--- src/rtl/mult8_iter_4b.sv ---
// Iterative unsigned multiplier: one 4x4 array multiplier reused over
// all digit pairs, shift-accumulating into a double-width product.

module main (
    input  logic [3:0] x,
    input  logic [3:0] y,
    output logic [7:0] o
);
    always_comb begin
        o = '0;
        for (int k = 0; k < 4; k++) begin
            o = o + ({4'b0, x & {4{y[k]}}} << k);
        end
    end
endmodule

module mult8_iter_4b #(
    parameter int OPW = 8
) (
    input  logic             clk,
    input  logic             rst,
    input  logic             in_valid,
    output logic             in_ready,
    input  logic [OPW-1:0]   a,
    input  logic [OPW-1:0]   b,
    output logic             out_valid,
    input  logic             out_ready,
    output logic [2*OPW-1:0] p,
    output logic             busy
);
    localparam int D  = OPW / 4;
    localparam int K  = D * D;
    localparam int IW = (K > 1) ? $clog2(K) : 1;
    localparam int PW = 2 * OPW;

    typedef enum logic [1:0] {IDLE, RUN, DONE} state_t;

    state_t          state;
    logic [OPW-1:0]  a_r;
    logic [OPW-1:0]  b_r;
    logic [PW-1:0]   acc;
    logic [IW-1:0]   idx;
    logic [IW-1:0]   di;
    logic [IW-1:0]   dj;
    logic [3:0]      x;
    logic [3:0]      y;
    logic [7:0]      o;
    logic [PW-1:0]   addend;

    // idx walks a-digits fastest, b-digits slowest
    assign di     = idx % IW'(D);
    assign dj     = idx / IW'(D);
    assign x      = 4'(a_r >> (4 * di));
    assign y      = 4'(b_r >> (4 * dj));
    assign addend = PW'(o) << (4 * (di + dj));
    assign p      = acc;

    main u_mul (
        .x(x),
        .y(y),
        .o(o)
    );

    always_ff @(posedge clk) begin
        if (rst) begin
            state     <= IDLE;
            a_r       <= '0;
            b_r       <= '0;
            acc       <= '0;
            idx       <= '0;
            out_valid <= 1'b0;
            busy      <= 1'b0;
            in_ready  <= 1'b0;
        end else begin
            unique case (state)
                IDLE: begin
                    in_ready <= 1'b1;
                    if (in_valid && in_ready) begin
                        a_r      <= a;
                        b_r      <= b;
                        acc      <= '0;
                        idx      <= '0;
                        in_ready <= 1'b0;
                        busy     <= 1'b1;
                        state    <= RUN;
                    end
                end
                RUN: begin
                    acc <= acc + addend;
                    idx <= idx + 1'b1;
                    if (idx == IW'(K - 1)) begin
                        out_valid <= 1'b1;
                        state     <= DONE;
                    end
                end
                DONE: begin
                    if (out_ready) begin
                        out_valid <= 1'b0;
                        busy      <= 1'b0;
                        in_ready  <= 1'b1;
                        state     <= IDLE;
                    end
                end
                default: state <= IDLE;
            endcase
        end
    end
endmodule

--- config.mk ---
export PLATFORM = asap7
export DESIGN_NAME = mult8_iter_4b
export DESIGN_NICKNAME = d
export VERILOG_FILES = /design/src/rtl/mult8_iter_4b.sv
export SDC_FILE = /design/constraint.sdc
export NUM_CORES = 1
export LEC_CHECK = 0
export BUFFER_PORTS_ARGS = -buffer_cell BUFx2_ASAP7_75t_R
export CAP_MARGIN = 20
export CORE_AREA = 2.5 2.5 11.9 12.1
export CORNER = TC
export CTS_CLUSTER_DIAMETER = 25
export CTS_CLUSTER_SIZE = 40
export DETAILED_ROUTE_END_ITERATION = 16
export DIE_AREA = 0 0 14.4 14.6
export MAX_ROUTING_LAYER = M5
export PLACE_DENSITY = 0.81
export SYNTH_ARGS = -nofsm -noshare
export SYNTH_HDL_FRONTEND = slang
export SYNTH_SLANG_ARGS = --single-unit
export TNS_END_PERCENT = 100
--- constraint.sdc ---
# times in ps, capacitances in fF
create_clock -name clk -period 1125 [get_ports clk]
set_input_delay 112.5 -clock clk [delete_from_list [all_inputs] [get_ports clk]]
set_output_delay 112.5 -clock clk [all_outputs]
set_load 1 [all_outputs]
--- asap7_excerpts/config.mk ---
# From asap7/config.mk (excerpt)
# A value set with ?= is a default, which the design's own settings replace.
export DONT_USE_CELLS          = *x1p*_ASAP7* *xp*_ASAP7*
export DONT_USE_CELLS          += SDF* ICG*
export PLACE_DENSITY ?= 0.60
export MIN_ROUTING_LAYER       ?= M2
export MIN_CLK_ROUTING_LAYER   ?= M4
export MAX_ROUTING_LAYER       ?= M7
--- asap7_excerpts/tech.lef ---
# From asap7/lef/asap7_tech_1x_201209.lef (excerpt)
LAYER M2
  TYPE ROUTING ;
  DIRECTION HORIZONTAL ;
  WIDTH 0.018 ;
  PITCH 0.045 0.036 ;
END M2
LAYER M3
  TYPE ROUTING ;
  DIRECTION VERTICAL ;
  PITCH 0.036 ;
  WIDTH 0.018 ;
END M3
LAYER M4
  TYPE ROUTING ;
  DIRECTION HORIZONTAL ;
  PITCH 0.048 ;
  WIDTH 0.024 ;
END M4
LAYER M5
  TYPE ROUTING ;
  DIRECTION VERTICAL ;
  PITCH 0.048 ;
  WIDTH 0.024 ;
END M5
LAYER M6
  TYPE ROUTING ;
  DIRECTION HORIZONTAL ;
  PITCH 0.064 ;
  WIDTH 0.032 ;
END M6
LAYER M7
  TYPE ROUTING ;
  DIRECTION VERTICAL ;
  PITCH 0.064 ;
  WIDTH 0.032 ;
  TYPE ROUTING ;
  DIRECTION VERTICAL ;
END M7
# From asap7/lef/asap7sc7p5t_28_R_1x_220121a.lef (excerpt)
SITE asap7sc7p5t
  CLASS CORE ;
  SIZE 0.054 BY 0.270 ;
END asap7sc7p5t
--- asap7_excerpts/setRC.tcl ---
# From asap7/setRC.tcl (excerpt)
# Resistance in kohm and capacitance in fF, per um of wire. Final timing uses extracted values instead.
set_layer_rc -layer M2 -resistance 4.62311E-02 -capacitance 1.84542E-01
set_layer_rc -layer M3 -resistance 3.63251E-02 -capacitance 1.53955E-01
set_layer_rc -layer M4 -resistance 2.03083E-02 -capacitance 1.89434E-01
set_layer_rc -layer M5 -resistance 1.93005E-02 -capacitance 1.71593E-01
set_layer_rc -layer M6 -resistance 1.18619E-02 -capacitance 1.76146E-01
set_layer_rc -layer M7 -resistance 1.25311E-02 -capacitance 1.47030E-01
set_wire_rc -signal -resistance 3.23151E-02 -capacitance 1.73323E-01
set_wire_rc -clock -resistance 5.13971E-02 -capacitance 1.44549E-01
--- asap7_excerpts/cells.lib ---
/* Parts of the Liberty data used for synthesis and timing (excerpt, values as in the source).
   Cells: for some kinds of gate, the type with the most instances after synthesis (run 1). It also
   covers part of the worst setup path after layout (run 1). Delay tables are given for some arcs of
   that path, cut to the rows and columns near its slews and loads. Of an arc's conditions, only
   those that set its delay on the path are kept. Units and nominal conditions, the same in each
   file, are given once. Everything else is left out. */
/* asap7/lib/NLDM/asap7sc7p5t_AO_RVT_TT_nldm_211120.lib.gz */
library (asap7sc7p5t_AO_RVT_TT_nldm_211120) {
  delay_model : table_lookup;
  capacitive_load_unit (1,ff);
  leakage_power_unit : "1pW";
  time_unit : "1ps";
  voltage_unit : "1V";
  nom_temperature : 25;
  nom_voltage : 0.7;
  operating_conditions (PVT_0P7V_25C) {
    process : 1;
    temperature : 25;
    voltage : 0.7;
  }
  lu_table_template (delay_template_7x7_x1) {
    variable_1 : input_net_transition;
    variable_2 : total_output_net_capacitance;
  }
  cell (AO32x1_ASAP7_75t_R) {
    area : 0.11664;
    pin (Y) {
      direction : output;
      function : "(A1 * A2 * A3) + (B1 * B2)";
      max_capacitance : 46.08;
      timing () {
        related_pin : "B1";
        timing_sense : positive_unate;
        timing_type : combinational;
        when : "(A1 * A2 * !A3 * B2)";
        cell_rise (delay_template_7x7_x1) {
          index_1 ("5, 10");
          index_2 ("0.72, 1.44");
          values ( \
            "22.8149, 26.7738", \
            "24.3975, 28.3548" \
          );
        }
      }
    }
    pin (A1) {
      direction : input;
      capacitance : 0.502399;
      rise_capacitance : 0.498511;
      fall_capacitance : 0.502399;
    }
    pin (A2) {
      direction : input;
      capacitance : 0.416872;
      rise_capacitance : 0.416872;
      fall_capacitance : 0.413182;
    }
    pin (A3) {
      direction : input;
      capacitance : 0.465327;
      rise_capacitance : 0.465327;
      fall_capacitance : 0.461051;
    }
    pin (B1) {
      direction : input;
      capacitance : 0.443051;
      rise_capacitance : 0.443051;
      fall_capacitance : 0.443037;
    }
    pin (B2) {
      direction : input;
      capacitance : 0.401133;
      rise_capacitance : 0.401133;
      fall_capacitance : 0.395474;
    }
  }
}
/* asap7/lib/NLDM/asap7sc7p5t_INVBUF_RVT_TT_nldm_220122.lib.gz */
library (asap7sc7p5t_INVBUF_RVT_TT_nldm_211120) {
  lu_table_template (delay_template_7x7_x1) {
    variable_1 : input_net_transition;
    variable_2 : total_output_net_capacitance;
  }
  cell (INVx1_ASAP7_75t_R) {
    area : 0.04374;
    leakage_power () {
      value : 51.1588;
    }
    pin (Y) {
      direction : output;
      function : "!A";
      max_capacitance : 46.08;
    }
    pin (A) {
      direction : input;
      capacitance : 0.619928;
      rise_capacitance : 0.619928;
      fall_capacitance : 0.619647;
    }
  }
  cell (INVx2_ASAP7_75t_R) {
    area : 0.05832;
    pin (Y) {
      direction : output;
      function : "!A";
      max_capacitance : 92.16;
      timing () {
        related_pin : "A";
        timing_sense : negative_unate;
        timing_type : combinational;
        cell_fall (delay_template_7x7_x1) {
          index_1 ("40, 80, 160");
          index_2 ("5.76, 11.52");
          values ( \
            "24.2315, 34.7631", \
            "32.6405, 46.77", \
            "43.4081, 62.7872" \
          );
        }
      }
    }
    pin (A) {
      direction : input;
      capacitance : 1.19281;
      rise_capacitance : 1.19281;
      fall_capacitance : 1.19161;
    }
  }
}
/* asap7/lib/NLDM/asap7sc7p5t_OA_RVT_TT_nldm_211120.lib.gz */
library (asap7sc7p5t_OA_RVT_TT_nldm_211120) {
  lu_table_template (delay_template_7x7_x1) {
    variable_1 : input_net_transition;
    variable_2 : total_output_net_capacitance;
  }
  cell (OA211x2_ASAP7_75t_R) {
    area : 0.11664;
    leakage_power () {
      value : 158.446;
    }
    pin (Y) {
      direction : output;
      function : "(A1 * B * C) + (A2 * B * C)";
      max_capacitance : 92.16;
    }
    pin (A1) {
      direction : input;
      capacitance : 0.488092;
      rise_capacitance : 0.483123;
      fall_capacitance : 0.488092;
    }
    pin (A2) {
      direction : input;
      capacitance : 0.516908;
      rise_capacitance : 0.516651;
      fall_capacitance : 0.516908;
    }
    pin (B) {
      direction : input;
      capacitance : 0.393812;
      rise_capacitance : 0.393812;
      fall_capacitance : 0.387549;
    }
    pin (C) {
      direction : input;
      capacitance : 0.404454;
      rise_capacitance : 0.404454;
      fall_capacitance : 0.395856;
    }
  }
  cell (OA31x2_ASAP7_75t_R) {
    area : 0.2187;
    pin (Y) {
      direction : output;
      function : "(A1 * B1) + (A2 * B1) + (A3 * B1)";
      max_capacitance : 92.16;
      timing () {
        related_pin : "B1";
        timing_sense : positive_unate;
        timing_type : combinational;
        when : "(A1 * !A2 * !A3)";
        cell_rise (delay_template_7x7_x1) {
          index_1 ("20, 40");
          index_2 ("1.44, 2.88");
          values ( \
            "31.6388, 35.6605", \
            "36.2467, 40.287" \
          );
        }
      }
    }
    pin (A1) {
      direction : input;
      capacitance : 0.881756;
      rise_capacitance : 0.865563;
      fall_capacitance : 0.881756;
    }
    pin (A2) {
      direction : input;
      capacitance : 0.886317;
      rise_capacitance : 0.871746;
      fall_capacitance : 0.886317;
    }
    pin (A3) {
      direction : input;
      capacitance : 1.06364;
      rise_capacitance : 1.06364;
      fall_capacitance : 1.06217;
    }
    pin (B1) {
      direction : input;
      capacitance : 0.5018;
      rise_capacitance : 0.5018;
      fall_capacitance : 0.494049;
    }
  }
}
/* asap7/lib/NLDM/asap7sc7p5t_SEQ_RVT_TT_nldm_220123.lib */
library (asap7sc7p5t_SEQ_RVT_TT_nldm_220123) {
  lu_table_template (delay_template_7x7) {
    variable_1 : input_net_transition;
    variable_2 : total_output_net_capacitance;
  }
  cell (DFFHQNx1_ASAP7_75t_R) {
    area : 0.2916;
    leakage_power () {
      value : 229.737;
    }
    pin (QN) {
      direction : output;
      function : "IQN";
      max_capacitance : 46.08;
      timing () {
        related_pin : "CLK";
        timing_sense : non_unate;
        timing_type : rising_edge;
        cell_rise (delay_template_7x7) {
          index_1 ("20, 40");
          index_2 ("5.76, 11.52, 23.04, 46.08");
          values ( \
            "77.9935, 101.628, 147.28, 238.056", \
            "83.3979, 107.046, 152.682, 243.462" \
          );
        }
      }
    }
    pin (CLK) {
      direction : input;
      capacitance : 0.474736;
      rise_capacitance : 0.474467;
      fall_capacitance : 0.474736;
    }
    pin (D) {
      direction : input;
      capacitance : 0.558822;
      rise_capacitance : 0.558822;
      fall_capacitance : 0.555706;
    }
    ff (IQN,IQNN) {
      clocked_on : "CLK";
      next_state : "!D";
    }
  }
}
/* asap7/lib/NLDM/asap7sc7p5t_SIMPLE_RVT_TT_nldm_211120.lib.gz */
library (asap7sc7p5t_SIMPLE_RVT_TT_nldm_211120) {
  lu_table_template (delay_template_7x7_x1) {
    variable_1 : input_net_transition;
    variable_2 : total_output_net_capacitance;
  }
  cell (NAND2x1_ASAP7_75t_R) {
    area : 0.08748;
    pin (Y) {
      direction : output;
      function : "(!A) + (!B)";
      max_capacitance : 46.08;
      timing () {
        related_pin : "B";
        timing_sense : negative_unate;
        timing_type : combinational;
        cell_fall (delay_template_7x7_x1) {
          index_1 ("20, 40, 80, 160");
          index_2 ("2.88, 5.76");
          values ( \
            "17.7457, 25.9856", \
            "23.1671, 32.7547", \
            "30.0204, 43.0511", \
            "38.4652, 56.308" \
          );
        }
      }
    }
    pin (A) {
      direction : input;
      capacitance : 0.990183;
      rise_capacitance : 0.990183;
      fall_capacitance : 0.953971;
    }
    pin (B) {
      direction : input;
      capacitance : 0.990331;
      rise_capacitance : 0.988843;
      fall_capacitance : 0.990331;
    }
  }
  cell (OR2x2_ASAP7_75t_R) {
    area : 0.08748;
    pin (Y) {
      direction : output;
      function : "(A) + (B)";
      max_capacitance : 92.16;
      timing () {
        related_pin : "B";
        timing_sense : positive_unate;
        timing_type : combinational;
        cell_fall (delay_template_7x7_x1) {
          index_1 ("5, 10, 20");
          index_2 ("1.44, 2.88");
          values ( \
            "22.7402, 26.1801", \
            "24.0987, 27.5225", \
            "27.3217, 30.7461" \
          );
        }
      }
    }
    pin (A) {
      direction : input;
      capacitance : 0.506717;
      rise_capacitance : 0.495458;
      fall_capacitance : 0.506717;
    }
    pin (B) {
      direction : input;
      capacitance : 0.520764;
      rise_capacitance : 0.520764;
      fall_capacitance : 0.519559;
    }
  }
}
# Use of the excerpt's cells after synthesis (run 1)
# cell count area_um2
set synth_cell_usage {}
lappend synth_cell_usage {INVx1 41 1.793}
lappend synth_cell_usage {DFFHQNx1 39 11.372}
lappend synth_cell_usage {OA211x2 33 3.849}
lappend synth_cell_usage {NAND2x1 33 2.887}
lappend synth_cell_usage {OR2x2 17 1.487}
lappend synth_cell_usage {AO32x1 5 0.583}
lappend synth_cell_usage {OA31x2 4 0.875}
lappend synth_cell_usage {INVx2 1 0.058}
lappend synth_cell_usage {{other types (37)} 252 28.898}
lappend synth_cell_usage {{all cells} 425 51.803}

# Cell delays on the worst setup path of the routed design (run 1)
# Loads are pin plus wire capacitance. Wire resistance can move a delay away from a plain table lookup.
dict set report layout_launch {
  kind {reg-to-reg}
  launch_clock_arrival_ps 54.9
}
# cell arc edges wire_delay_in_ps input_slew_ps load_cap_fF cell_delay_ps out_arrival_ps
set layout_arcs {}
lappend layout_arcs {DFFHQNx1 CLK->QN rise->rise 0.0 37.0 12.21 108.2 163.2}
lappend layout_arcs {INVx2 A->Y rise->fall 1.4 119.8 9.98 49.7 214.3}
lappend layout_arcs {AOI21x1 A2->Y fall->rise 1.1 64.8 6.55 48.0 263.4}
lappend layout_arcs {NAND2x1 B->Y rise->fall 1.1 70.5 4.29 34.2 298.7}
lappend layout_arcs {INVx1 A->Y fall->rise 0.2 44.5 3.46 31.8 330.7}
lappend layout_arcs {FAx1 CI->SN rise->fall 0.2 40.0 5.62 137.7 468.6}
lappend layout_arcs {FAx1 B->CON fall->rise 0.4 165.4 0.98 58.3 527.3}
lappend layout_arcs {XNOR2x2 B->Y rise->rise 0.1 69.7 0.98 37.8 565.2}
lappend layout_arcs {XNOR2x2 B->Y rise->fall 0.1 11.9 2.05 37.6 602.8}
lappend layout_arcs {FAx1 B->CON fall->rise 0.1 14.2 3.93 48.7 651.6}
lappend layout_arcs {FAx1 A->SN rise->rise 0.3 86.7 4.06 112.2 764.2}
lappend layout_arcs {INVx1 A->Y rise->fall 0.3 126.9 2.57 37.1 801.6}
lappend layout_arcs {NAND2x1 B->Y fall->rise 0.3 44.5 0.63 17.9 819.8}
lappend layout_arcs {OA31x2 B1->Y rise->rise 0.1 34.4 1.02 33.8 853.6}
lappend layout_arcs {AOI22x1 B1->Y rise->fall 0.1 14.9 3.15 18.6 872.2}
lappend layout_arcs {MAJx2 C->Y fall->fall 0.2 50.1 1.23 38.2 910.7}
lappend layout_arcs {OR2x2 B->Y fall->fall 0.1 12.1 1.59 25.1 935.9}
lappend layout_arcs {OA211x2 B->Y fall->fall 0.1 12.4 0.96 36.3 972.3}
lappend layout_arcs {AO31x2 B->Y fall->fall 0.1 13.7 1.64 22.8 995.1}
lappend layout_arcs {AO211x2 B->Y fall->fall 0.2 10.1 1.11 24.2 1019.5}
lappend layout_arcs {AO32x1 A2->Y fall->fall 0.0 9.4 1.00 30.4 1049.9}
lappend layout_arcs {XNOR2x2 B->Y fall->rise 0.1 14.5 0.57 29.1 1079.1}
lappend layout_arcs {AO32x1 B1->Y rise->rise 0.0 8.8 0.79 24.4 1103.5}
dict set report layout_path_end {
  t_arrival_ps 1103.6
  required_ps 1168.3
  path_slack_ps 64.7
}

==> results.py, run 1 <==
metrics = {
    "global_routing": {
        "grt_remaining_overflow": 0,
        "grt_pass1_vias": 3590,
        "grt_max_degree": 32,
        "grt_pass1_wl_um": 1750,
        "grt_use_total_pct": 8.04,
    },
    "yosys": {
        "synthesis.area_um2": 51.8,
        "ys.flop_type": "DFFHQNx1",
        "yosysWarnings": 1,
        "synthesis.instances": 425,
        "synth-seq-cells": 39,
        "synthesis.nets": 454,
        "avgSynthCellArea_um2": 0.122,
        "ys_types": 45,
        "async_flop_share_pct": 0,
        "yosysSeqAreaShare_pct": 22.0,
    },
    "clock_network": {
        "cts_buffer_depth": 2,
        "cts_inserted_buffers": 5,
        "tritoncts": "built",
        "cts_resized": 0,
        "cts.sinks": 39,
        "hold_buffers": 0,
        "cts_htree_levels": 2,
        "cts_setup_buffers": 0,
        "clock-root-buffer": "BUFx2",
        "clock_latency_ps": 56,
        "clk_pin_slew_ps": 41,
    },
    "flow_run": {
        "drv_cap": 0,
    },
    "detailed_routing": {
        "ant_nets": 0,
        "drt-m2-wl_um": 390,
        "wl_m4_um": 135,
        "drtIter0Drc": 133,
        "dr_wl_m3_um": 542,
        "wl_per_cell_um": 2.10,
        "via_count": 3999,
        "totalWireLength_um": 1090,
        "drc_errors": 0,
        "first_pass_iters": 4,
        "via_per_inst": 7.71,
    },
    "place": {
        "globalplace.congestion": 0.714,
        "dpl-instance-area_um2": 54.8,
        "dp_cells": 511,
        "hpwlAfterDp_um": 880,
        "io_buffer_count": 38,
        "preCtsSetupSlack_ps": 79.5,
    },
    "sta": {
        "finalSetupViolCount": 0,
        "timing.setup.tns_ps": 0,
        "worst_slew_pin_slew_ps": 171,
        "period_minus_slack_ps": 1060,
        "layout_setup_ws_ps": 64.7,
        "finalCritPeriodShare_pct": 94.2,
        "hold_viol_final": 0,
        "maxSlewHeadroom_pct": 46.7,
        "max_freq_mhz": 943,
        "worst_clock_skew_ps": 5.21,
        "rsz0062_at_grt": "no",
        "maxSlewViolCount": 0,
    },
    "min_path": {
        "min-delay-start": "p[4]$_SDFFE_PP0P_",
        "min_delay_path_depth": 2,
        "hold_path.class": "flop to flop",
    },
    "final_layout": {
        "area_growth_syn_to_layout_pct": 7.74,
        "final_common_cell": "BUFx2",
        "finish.net_count": 479,
        "final_area_um2": 55.8,
        "final_cells": 519,
        "fill_cells": 465,
        "drive_gt1_share_pct": 41.2,
        "final_util_pct": 65.1,
        "final_cell_mix": "43 x BUFx2, 41 x INVx1, 39 x DFFHQNx1",
        "diodes": 0,
    },
    "critical_path": {
        "rrSetupSlack_ps": 65,
        "r2r_end": "p[13]$_SDFFE_PP0P_",
        "critPathCaptureType": "flop",
        "cp-start-kind": "flop",
        "r2r-start": "idx[0]$_SDFFE_PP0P_",
        "worst_ep_required_time_ps": 1168,
        "crit_end": "p[13]$_SDFFE_PP0P_",
        "critPathArrivalTime_ps": 1104,
        "critical_path.startpoint": "idx[0]$_SDFFE_PP0P_",
        "ff2ff_path_depth": 22,
        "crit_fanout": 15,
        "path_class": "flop to flop",
    },
    "status": {
        "status": "finished, final reports clean",
    },
    "floorplanning": {
        "coreArea_um2": 85.8,
        "die_w_um": 14.4,
        "start_util_pct": 60.4,
        "die_y_um": 14.6,
        "die_area_um2": 210,
        "rows": 34,
        "io_pins": 39,
    },
    "power": {
        "ir_worst_vdd_uv": 546,
        "powerDensity_mw_per_mm2": 1880,
        "p_leak_nw": 53.2,
    },
}
-- kinds of logic after synthesis --
| family | after synthesis | share of synthesized area [%] |
|---|---|---|
| AOI/OAI and AO/OA | 142 | 34.0 |
| xor gates and xnor gates | 19 | 5.91 |
| and+or+nand+nor | 145 | 25.6 |
| buffers and inverters | 64 | 7.21 |
| DFF | 39 | 22.0 |
| adders and majority gates | 16 | 5.32 |
-- area by class of cell --
class	instances	area, µm²	share of cell area [%]
multi-input cells	322	36.7	65.8
repair buffers	39	2.86	5.12
inverters	43	1.92	3.45
clock buffers	8	0.977	1.75
flip-flops and latches	39	11.4	20.4
well taps	68	1.98	3.55
-- synthesized netlist by cell type, drive strengths merged (5+ instances only) --
cell type / n / area share (%)
INV: 43 / 3.7
AOI211: 5 / 1.7
AO32: 5 / 1.1
XNOR2: 15 / 4.7
NOR2: 18 / 3.0
AOI22: 6 / 1.7
AO21: 27 / 4.6
OR3: 22 / 3.7
AND4: 6 / 1.2
NAND2: 33 / 5.6
OAI21: 6 / 1.4
AOI21: 14 / 3.2
AND2: 25 / 4.4
FA: 9 / 3.5
OR2: 17 / 2.9
BUF: 21 / 3.5
DFFHQN: 39 / 22
OR4: 6 / 1.2
OA21: 19 / 3.7
AND3: 13 / 2.2
MAJ: 7 / 1.8
OA211: 33 / 7.4
AO221: 6 / 1.7
-- per-stage QoR --
stage / power [mW] / hold slack, ps
final: 0.105 / 69.0
after global routing: 0.108 / 71.2
after CTS: 0.105 / 69.1
after detailed placement: 0.0764 / 70.1
after global placement: 0.0761 / 69.1
after floorplan: 0.0727 / 67.7
-- sequential cells by signal, indices dropped and copies added, names as in the netlist --
signal and count:
in_ready 1, busy 1, a_r 8, idx 2
state 2, p 16, out_valid 1, b_r 8
-- worst min-delay path by stage --
stage	end	slack [ps]
2_1_floorplan	p[0]$_SDFFE_PP0P_	68
3_3_place_gp	p[0]$_SDFFE_PP0P_	69
3_5_place_dp	p[4]$_SDFFE_PP0P_	70
4_1_cts	p[4]$_SDFFE_PP0P_	69
5_1_grt	p[4]$_SDFFE_PP0P_	71
6_report	p[4]$_SDFFE_PP0P_	69
-- where the power goes --
part	internal, mW	switching (mW)	total, mW
sequential	0.0434	0.00236	0.0458
combinational	0.0124	0.0166	0.0291
clock	0.0156	0.0146	0.0302
total	0.0715	0.0335	0.105
-- worst max-delay path, stage by stage (launching register included) --
cell	delay, ps
DFFHQNx1	108
INVx2	50
AOI21x1	48
NAND2x1	34
INVx1	32
FAx1	138
FAx1	58
XNOR2x2	38
XNOR2x2	38
FAx1	49
FAx1	112
INVx1	37
NAND2x1	18
OA31x2	34
AOI22x1	19
MAJx2	38
OR2x2	25
OA211x2	36
AO31x2	23
AO211x2	24
AO32x1	30
XNOR2x2	29
AO32x1	24
-- metal layers --
layer  up-vias  track usage (%)  part of all wire, %
M6           0                -                    0
M2        2176             13.1                   36
M1        1547                -                    -
M4          28             2.63                   12
M5           0             1.22                  1.9
M3         248             12.8                   50
M7           -                -                    0
No activity file was read; power rests on OpenSTA's default activity.
==> inputs of run 2 (changes only) <==
--- a/config.mk
+++ b/config.mk
@@ -7,12 +7,12 @@
 export LEC_CHECK = 0
 export BUFFER_PORTS_ARGS = -buffer_cell BUFx2_ASAP7_75t_R
 export CAP_MARGIN = 20
-export CORE_AREA = 2.5 2.5 11.9 12.1
+export CORE_AREA = 2.5 2.5 10.5 13.8
 export CORNER = TC
 export CTS_CLUSTER_DIAMETER = 25
 export CTS_CLUSTER_SIZE = 40
 export DETAILED_ROUTE_END_ITERATION = 16
-export DIE_AREA = 0 0 14.4 14.6
+export DIE_AREA = 0 0 13 16.3
 export MAX_ROUTING_LAYER = M5
 export PLACE_DENSITY = 0.81
 export SYNTH_ARGS = -nofsm -noshare
==> run 2 against run 1 <==
  * Global-route usage about the same
  * Cell count increased by 2.9%
  * Critical path depth is 1 higher
  * Design area rose by 0.94%
  * Count of clock-buffer cells in the layout fell by 3
  * Sequential power barely moved
  * Combinational power barely moved
  * Flip-flop and latch count is the same
  * First-iteration DRC count decreased by 17%
  * Sequential share of layout area down 0.19 points
  * Die area up 0.79%
  * Worst setup slack better by 92 ps
  * Critical path type unchanged
  * Largest power group unchanged
  * Highest routed layer unchanged
==> results.py, run 2 (same netlist as run 1, synthesis figures left out) <==
metrics = {
    "sta": {
        "max_freq_mhz": 1030,
        "finalSetupViolCount": 0,
        "hold_viol_final": 0,
        "maxSlewHeadroom_pct": 50.5,
        "worst_clock_skew_ps": 5.08,
        "finalCritPeriodShare_pct": 86.0,
        "maxSlewViolCount": 0,
        "layout_setup_ws_ps": 157,
        "period_minus_slack_ps": 968,
        "rsz0062_at_grt": "no",
        "worst_slew_pin_slew_ps": 158,
        "timing.setup.tns_ps": 0,
    },
    "final_layout": {
        "diodes": 0,
        "drive_gt1_share_pct": 41.4,
        "area_growth_syn_to_layout_pct": 8.75,
        "final_common_cell": "INVx1",
        "largest_register_ffs": 16,
        "final_cell_mix": "41 x INVx1, 39 x DFFHQNx1, 38 x BUFx2",
        "fill_cells": 480,
        "final_util_pct": 64.1,
        "finish.net_count": 480,
    },
    "critical_path": {
        "worst_ep_required_time_ps": 1170,
        "ff2ff_path_depth": 23,
        "critical_path.startpoint": "idx[0]$_SDFFE_PP0P_",
        "rrSetupSlack_ps": 157,
        "critPathArrivalTime_ps": 1013,
        "crit_fanout": 15,
        "r2r_end": "p[13]$_SDFFE_PP0P_",
        "r2r-start": "idx[0]$_SDFFE_PP0P_",
        "path_class": "flop to flop",
        "cp-start-kind": "flop",
        "critPathCaptureType": "flop",
    },
    "clock_network": {
        "cts.sinks": 39,
        "tritoncts": "built",
        "cts_buffer_depth": 2,
        "cts_inserted_buffers": 5,
        "clk_pin_slew_ps": 28,
        "cts_setup_buffers": 0,
        "clock_latency_ps": 59,
        "clock-root-buffer": "BUFx4",
        "hold_buffers": 0,
        "cts_resized": 0,
        "cts_htree_levels": 2,
    },
    "detailed_routing": {
        "ant_nets": 0,
        "drt-m2-wl_um": 342,
        "drc_errors": 0,
        "totalWireLength_um": 1100,
        "via_count": 3939,
        "wl_per_cell_um": 2.06,
        "top_layer": "M5",
        "wl_m4_um": 109,
        "first_pass_iters": 4,
        "drtIter0Drc": 111,
        "via_per_inst": 7.38,
        "dr_wl_m3_um": 632,
    },
    "power": {
        "pwr-share-seq_pct": 45.3,
        "p_leak_nw": 53.1,
        "power.switching_mw": 0.0354,
        "power_frac_clock_pct": 25.8,
        "p_comb_share_pct": 28.8,
        "powerDensity_mw_per_mm2": 1800,
        "ir_worst_vdd_uv": 752,
        "power.internal_mw": 0.0657,
        "swShare_pct": 35.0,
    },
    "global_routing": {
        "grt_use_total_pct": 8.03,
        "grt_pass1_wl_um": 1740,
        "grt_max_degree": 26,
        "grt_remaining_overflow": 0,
        "grt_pass1_vias": 3652,
    },
    "floorplanning": {
        "coreArea_um2": 87.9,
        "die_y_um": 16.3,
        "rows": 41,
        "die_w_um": 13,
        "start_util_pct": 59.0,
        "die_area_um2": 212,
        "io_pins": 39,
    },
    "min_path": {
        "hold_path.class": "flop to flop",
        "min_delay_path_depth": 2,
        "min-delay-start": "busy$_SDFFE_PP0P_",
        "hold_path_end": "busy$_SDFFE_PP0P_",
    },
    "flow_run": {
        "drv_cap": 0,
    },
    "place": {
        "preCtsSetupSlack_ps": 166,
        "globalplace.congestion": 0.658,
        "io_buffer_count": 38,
        "hpwlAfterDp_um": 894,
    },
    "status": {
        "status": "finished, final reports clean",
    },
}
==> run 2: critical path: stages, from the launching register on <==
cell and delay, ps:
DFFHQNx1 107, INVx2 49, AOI21x1 46, NAND2x1 34
INVx1 31, FAx1 53, BUFx3 31, FAx1 22
XNOR2x2 33, XNOR2x2 37, FAx1 49, FAx1 117
INVx1 38, NAND2x1 18, OA31x2 34, AOI22x1 19
MAJx2 38, OR2x2 25, OA211x2 36, AO31x2 22
AO211x2 24, AO32x1 31, XNOR2x2 29, AO32x1 24
==> run 2: worst max path at each step <==
stage,slack [ps],cells past startpoint,to
2_1_floorplan,212,22,p[13]$_SDFFE_PP0P_
3_3_place_gp,186,23,p[13]$_SDFFE_PP0P_
3_5_place_dp,166,23,p[13]$_SDFFE_PP0P_
4_1_cts,165,23,p[13]$_SDFFE_PP0P_
5_1_grt,124,22,p[14]$_SDFFE_PP0P_
6_report,157,23,p[13]$_SDFFE_PP0P_
==> run 2: metrics by stage <==
step / total power [mW] / hold slack, ps / cell area, µm² / cells
after floorplan: 0.0727 / 67.7 / 51.8 / 425
after global placement: 0.0763 / 69.2 / 55.3 / 526
after detailed placement: 0.0766 / 69.4 / 55.3 / 526
after CTS: 0.101 / 69.3 / 56.3 / 534
after global routing: 0.104 / 70.1 / 56.3 / 534
final: 0.101 / 69.8 / 56.3 / 534
==> run 2: power groups by stage <==
stage               clock network, mW  registers [mW]  logic, mW
detailed placement                  0          0.0477     0.0289
CTS                            0.0261          0.0459     0.0290
finish                         0.0261          0.0459     0.0292
global route                   0.0273          0.0461     0.0304
global placement                    0          0.0476     0.0287
floorplan                           0          0.0470     0.0257
==> run 2: area by class of cell <==
class                      instances  area (µm²)  area share (%)
multi-input combinational        322        36.7            65.1
tap                               82        2.39            4.24
clock inverter                     3       0.496           0.880
inverter                          43        1.92            3.42
clock buffer                       5       0.510           0.906
timing repair buffer              40        2.95            5.23
sequential                        39        11.4            20.2
==> run 2: metal layers <==
layer | track usage [%] | vias to the layer above
M7 | - | -
M6 | - | 0
M5 | 0.759 | 0
M4 | 2.39 | 24
M3 | 15.0 | 216
M2 | 11.1 | 2150
M1 | - | 1549
==> inputs of run 3 (changes only) <==
--- a/config.mk
+++ b/config.mk
@@ -7,15 +7,17 @@
 export LEC_CHECK = 0
 export BUFFER_PORTS_ARGS = -buffer_cell BUFx2_ASAP7_75t_R
 export CAP_MARGIN = 20
-export CORE_AREA = 2.5 2.5 10.5 13.8
+export CORE_AREA = 2.5 2.5 10.5 13.9
 export CORNER = TC
 export CTS_CLUSTER_DIAMETER = 25
 export CTS_CLUSTER_SIZE = 40
 export DETAILED_ROUTE_END_ITERATION = 16
-export DIE_AREA = 0 0 13 16.3
+export DIE_AREA = 0 0 13 16.4
 export MAX_ROUTING_LAYER = M5
 export PLACE_DENSITY = 0.81
 export SYNTH_ARGS = -nofsm -noshare
 export SYNTH_HDL_FRONTEND = slang
+export SYNTH_HIERARCHICAL = 1
+export SYNTH_MINIMUM_KEEP_SIZE = 0
 export SYNTH_SLANG_ARGS = --single-unit
 export TNS_END_PERCENT = 100
==> run 3 against run 2 <==
  * Flip-flop and latch count stayed put
  * Fmax is 7.1% higher
  * Critical path depth is 3 lower
  * Critical endpoint is now p[10]$_SDFFE_PP0P_
  * Register-to-register slack better by 64 ps
  * Sequential share of layout area is 0.24 points lower
  * Clock power is 71% higher
  * First-iteration DRC count is 17% lower
  * Count of clock-buffer cells in the layout is 3 higher
  * Worst setup slack better by 64 ps
==> results.py, run 3 <==
metrics = {
    "status": {
        "status": "finished, final reports clean",
    },
    "place": {
        "preCtsSetupSlack_ps": 223,
        "hpwlAfterDp_um": 844,
        "io_buffer_count": 38,
        "dpl-instance-area_um2": 55.4,
        "dp_cells": 537,
        "globalplace.congestion": 0.696,
    },
    "floorplanning": {
        "start_util_pct": 59.3,
        "die_w_um": 13,
        "die_y_um": 16.4,
        "coreArea_um2": 87.9,
        "io_pins": 39,
        "rows": 41,
        "die_area_um2": 213,
    },
    "yosys": {
        "ys.flop_type": "DFFHQNx1",
        "async_flop_share_pct": 0,
        "synth_most_common_cell": "AND2x2",
        "synth-seq-cells": 39,
        "synthTopCellsByCount": "55 x AND2x2, 41 x INVx1, 39 x DFFHQNx1",
        "synthesis.area_um2": 52.1,
        "ys_types": 41,
        "synth.top_cells.by_area": "DFFHQNx1 22%, AND2x2 9.2%, XNOR2x2 8.9%",
        "yosysTopAreaCell": "DFFHQNx1",
        "synthesis.instances": 438,
        "netlist.area_leader.share_pct": 21.8,
        "yosysWarnings": 33,
        "avgSynthCellArea_um2": 0.119,
        "yosysSeqAreaShare_pct": 21.8,
        "synthesis.nets": 461,
    },
    "critical_path": {
        "critical_path.startpoint": "idx[0]$_SDFFE_PP0P_",
        "ff2ff_path_depth": 20,
        "critPathCaptureType": "flop",
        "path_class": "flop to flop",
        "critPathArrivalTime_ps": 951,
        "r2r-start": "idx[0]$_SDFFE_PP0P_",
        "crit_fanout": 20,
        "worst_ep_required_time_ps": 1172,
        "r2r_end": "p[10]$_SDFFE_PP0P_",
        "rrSetupSlack_ps": 221,
        "crit_end": "p[10]$_SDFFE_PP0P_",
        "cp-start-kind": "flop",
    },
    "power": {
        "power.switching_mw": 0.0343,
        "p_leak_nw": 57.6,
        "pwr-share-seq_pct": 37.7,
        "power_frac_clock_pct": 36.9,
        "p_comb_share_pct": 25.4,
        "swShare_pct": 28.3,
        "power.internal_mw": 0.0868,
        "ir_worst_vdd_uv": 863,
        "powerDensity_mw_per_mm2": 2120,
        "p_total_mw": 0.121,
    },
    "flow_run": {
        "drv_cap": 0,
    },
    "sta": {
        "maxSlewViolCount": 0,
        "hold_viol_final": 0,
        "finalSetupViolCount": 0,
        "worst_slew_pin_slew_ps": 196,
        "finalCritPeriodShare_pct": 80.3,
        "period_minus_slack_ps": 904,
        "worst_clock_skew_ps": 4.27,
        "fin_hold_ws_ps": 52.8,
        "timing.setup.tns_ps": 0,
        "layout_setup_ws_ps": 221,
        "max_freq_mhz": 1110,
        "rsz0062_at_grt": "no",
        "maxSlewHeadroom_pct": 38.6,
    },
    "final_layout": {
        "final_common_cell": "AND2x2",
        "area_growth_syn_to_layout_pct": 9.46,
        "fill_cells": 489,
        "largest_register_ffs": 16,
        "seqCellArea_um2": 11.4,
        "drive_gt1_share_pct": 41.5,
        "final_cell_mix": "55 x AND2x2, 41 x INVx1, 39 x DFFHQNx1",
        "final_cells": 545,
        "finish.net_count": 485,
        "multiInputGateArea_um2": 36.9,
        "diodes": 0,
        "final_util_pct": 64.9,
        "final_area_um2": 57.0,
    },
    "detailed_routing": {
        "drtIter0Drc": 92,
        "drc_errors": 0,
        "via_count": 3764,
        "totalWireLength_um": 1060,
        "dr_wl_m3_um": 593,
        "ant_nets": 0,
        "first_pass_iters": 4,
        "via_per_inst": 6.91,
        "wl_per_cell_um": 1.95,
        "wl_m4_um": 80,
        "drt-m2-wl_um": 353,
    },
    "clock_network": {
        "cts.sinks": 39,
        "cts_inserted_buffers": 5,
        "cts_setup_buffers": 0,
        "tritoncts": "built",
        "clock_latency_ps": 59,
        "cts_htree_levels": 2,
        "clk_pin_slew_ps": 27,
        "cts_resized": 0,
        "hold_buffers": 0,
        "cts_buffer_depth": 2,
        "clock-root-buffer": "BUFx4",
    },
    "global_routing": {
        "grt_remaining_overflow": 0,
        "grt_max_degree": 36,
        "grt_use_total_pct": 7.86,
        "grt_pass1_vias": 3657,
        "grt_pass1_wl_um": 1690,
    },
    "min_path": {
        "hold_path.class": "flop to flop",
        "min_delay_path_depth": 1,
    },
}
## run 3: cell count changes after synthesis, moves of 5 or more
cell,before,now
AND2x2,23,55
AOI21x1,14,21
FAx1,9,3
XNOR2x2,14,29
XNOR2x1,1,7
OR3x1,22,17
OA211x2,33,20
NOR2x1,18,13
OR2x2,17,3
AND3x1,13,24
## run 3: cell families (layout without fill, tap and decap cells)
group,Yosys count,count (layout),synth area share (%)
AND/OR/NAND/NOR,165,165,29.0
AO/OA/AOI/OAI,122,122,27.2
buffers and inverters,65,90,7.36
flip-flops,39,39,21.8
XOR/XNOR,38,38,11.9
adder cells (fa/ha/maj),9,9,2.69
## run 3: per-layer routing
layer  share of wire (%)  track usage (%)
M3                    56             14.1
M7                     0                -
M5                   3.1             1.78
M6                     0                -
M2                    33             10.9
M4                   7.5             2.19
## run 3: power groups by stage
stage                     Combinational (mW)  Clock (mW)  Sequential (mW)
after global routing                  0.0320      0.0461           0.0458
after floorplan                       0.0282           0           0.0468
final                                 0.0307      0.0447           0.0457
after CTS                             0.0307      0.0453           0.0457
after detailed placement              0.0305           0           0.0475
after global placement                0.0302           0           0.0474
## run 3: area by class of cell
| class | instances | area share (%) |
|---|---|---|
| inverter | 43 | 3.38 |
| multi-input combinational | 334 | 64.7 |
| clock buffer | 8 | 2.79 |
| tap | 82 | 4.19 |
| timing repair buffer | 39 | 5.01 |
| sequential | 39 | 19.9 |
## run 3: worst min-delay path by stage
stage	endpoint	start
floorplan	busy$_SDFFE_PP0P_	busy$_SDFFE_PP0P_
global placement	busy$_SDFFE_PP0P_	busy$_SDFFE_PP0P_
detailed placement	busy$_SDFFE_PP0P_	busy$_SDFFE_PP0P_
CTS	busy$_SDFFE_PP0P_	busy$_SDFFE_PP0P_
global route	busy$_SDFFE_PP0P_	busy$_SDFFE_PP0P_
finish	busy$_SDFFE_PP0P_	busy$_SDFFE_PP0P_
## run 3: worst max-delay path: stages, from the launching register on
cell	delay [ps]
DFFHQNx1	117
INVx1	93
AOI21x1	54
AND2x2	32
AND3x1	26
INVx1	14
FAx1	88
AND3x1	45
AND2x2	29
FAx1	36
XOR2x2	32
XNOR2x2	45
AND2x2	25
AO21x1	32
AO21x1	34
XNOR2x2	39
AND4x1	34
AO211x2	38
AO21x1	25
XNOR2x1	22
AO32x2	30
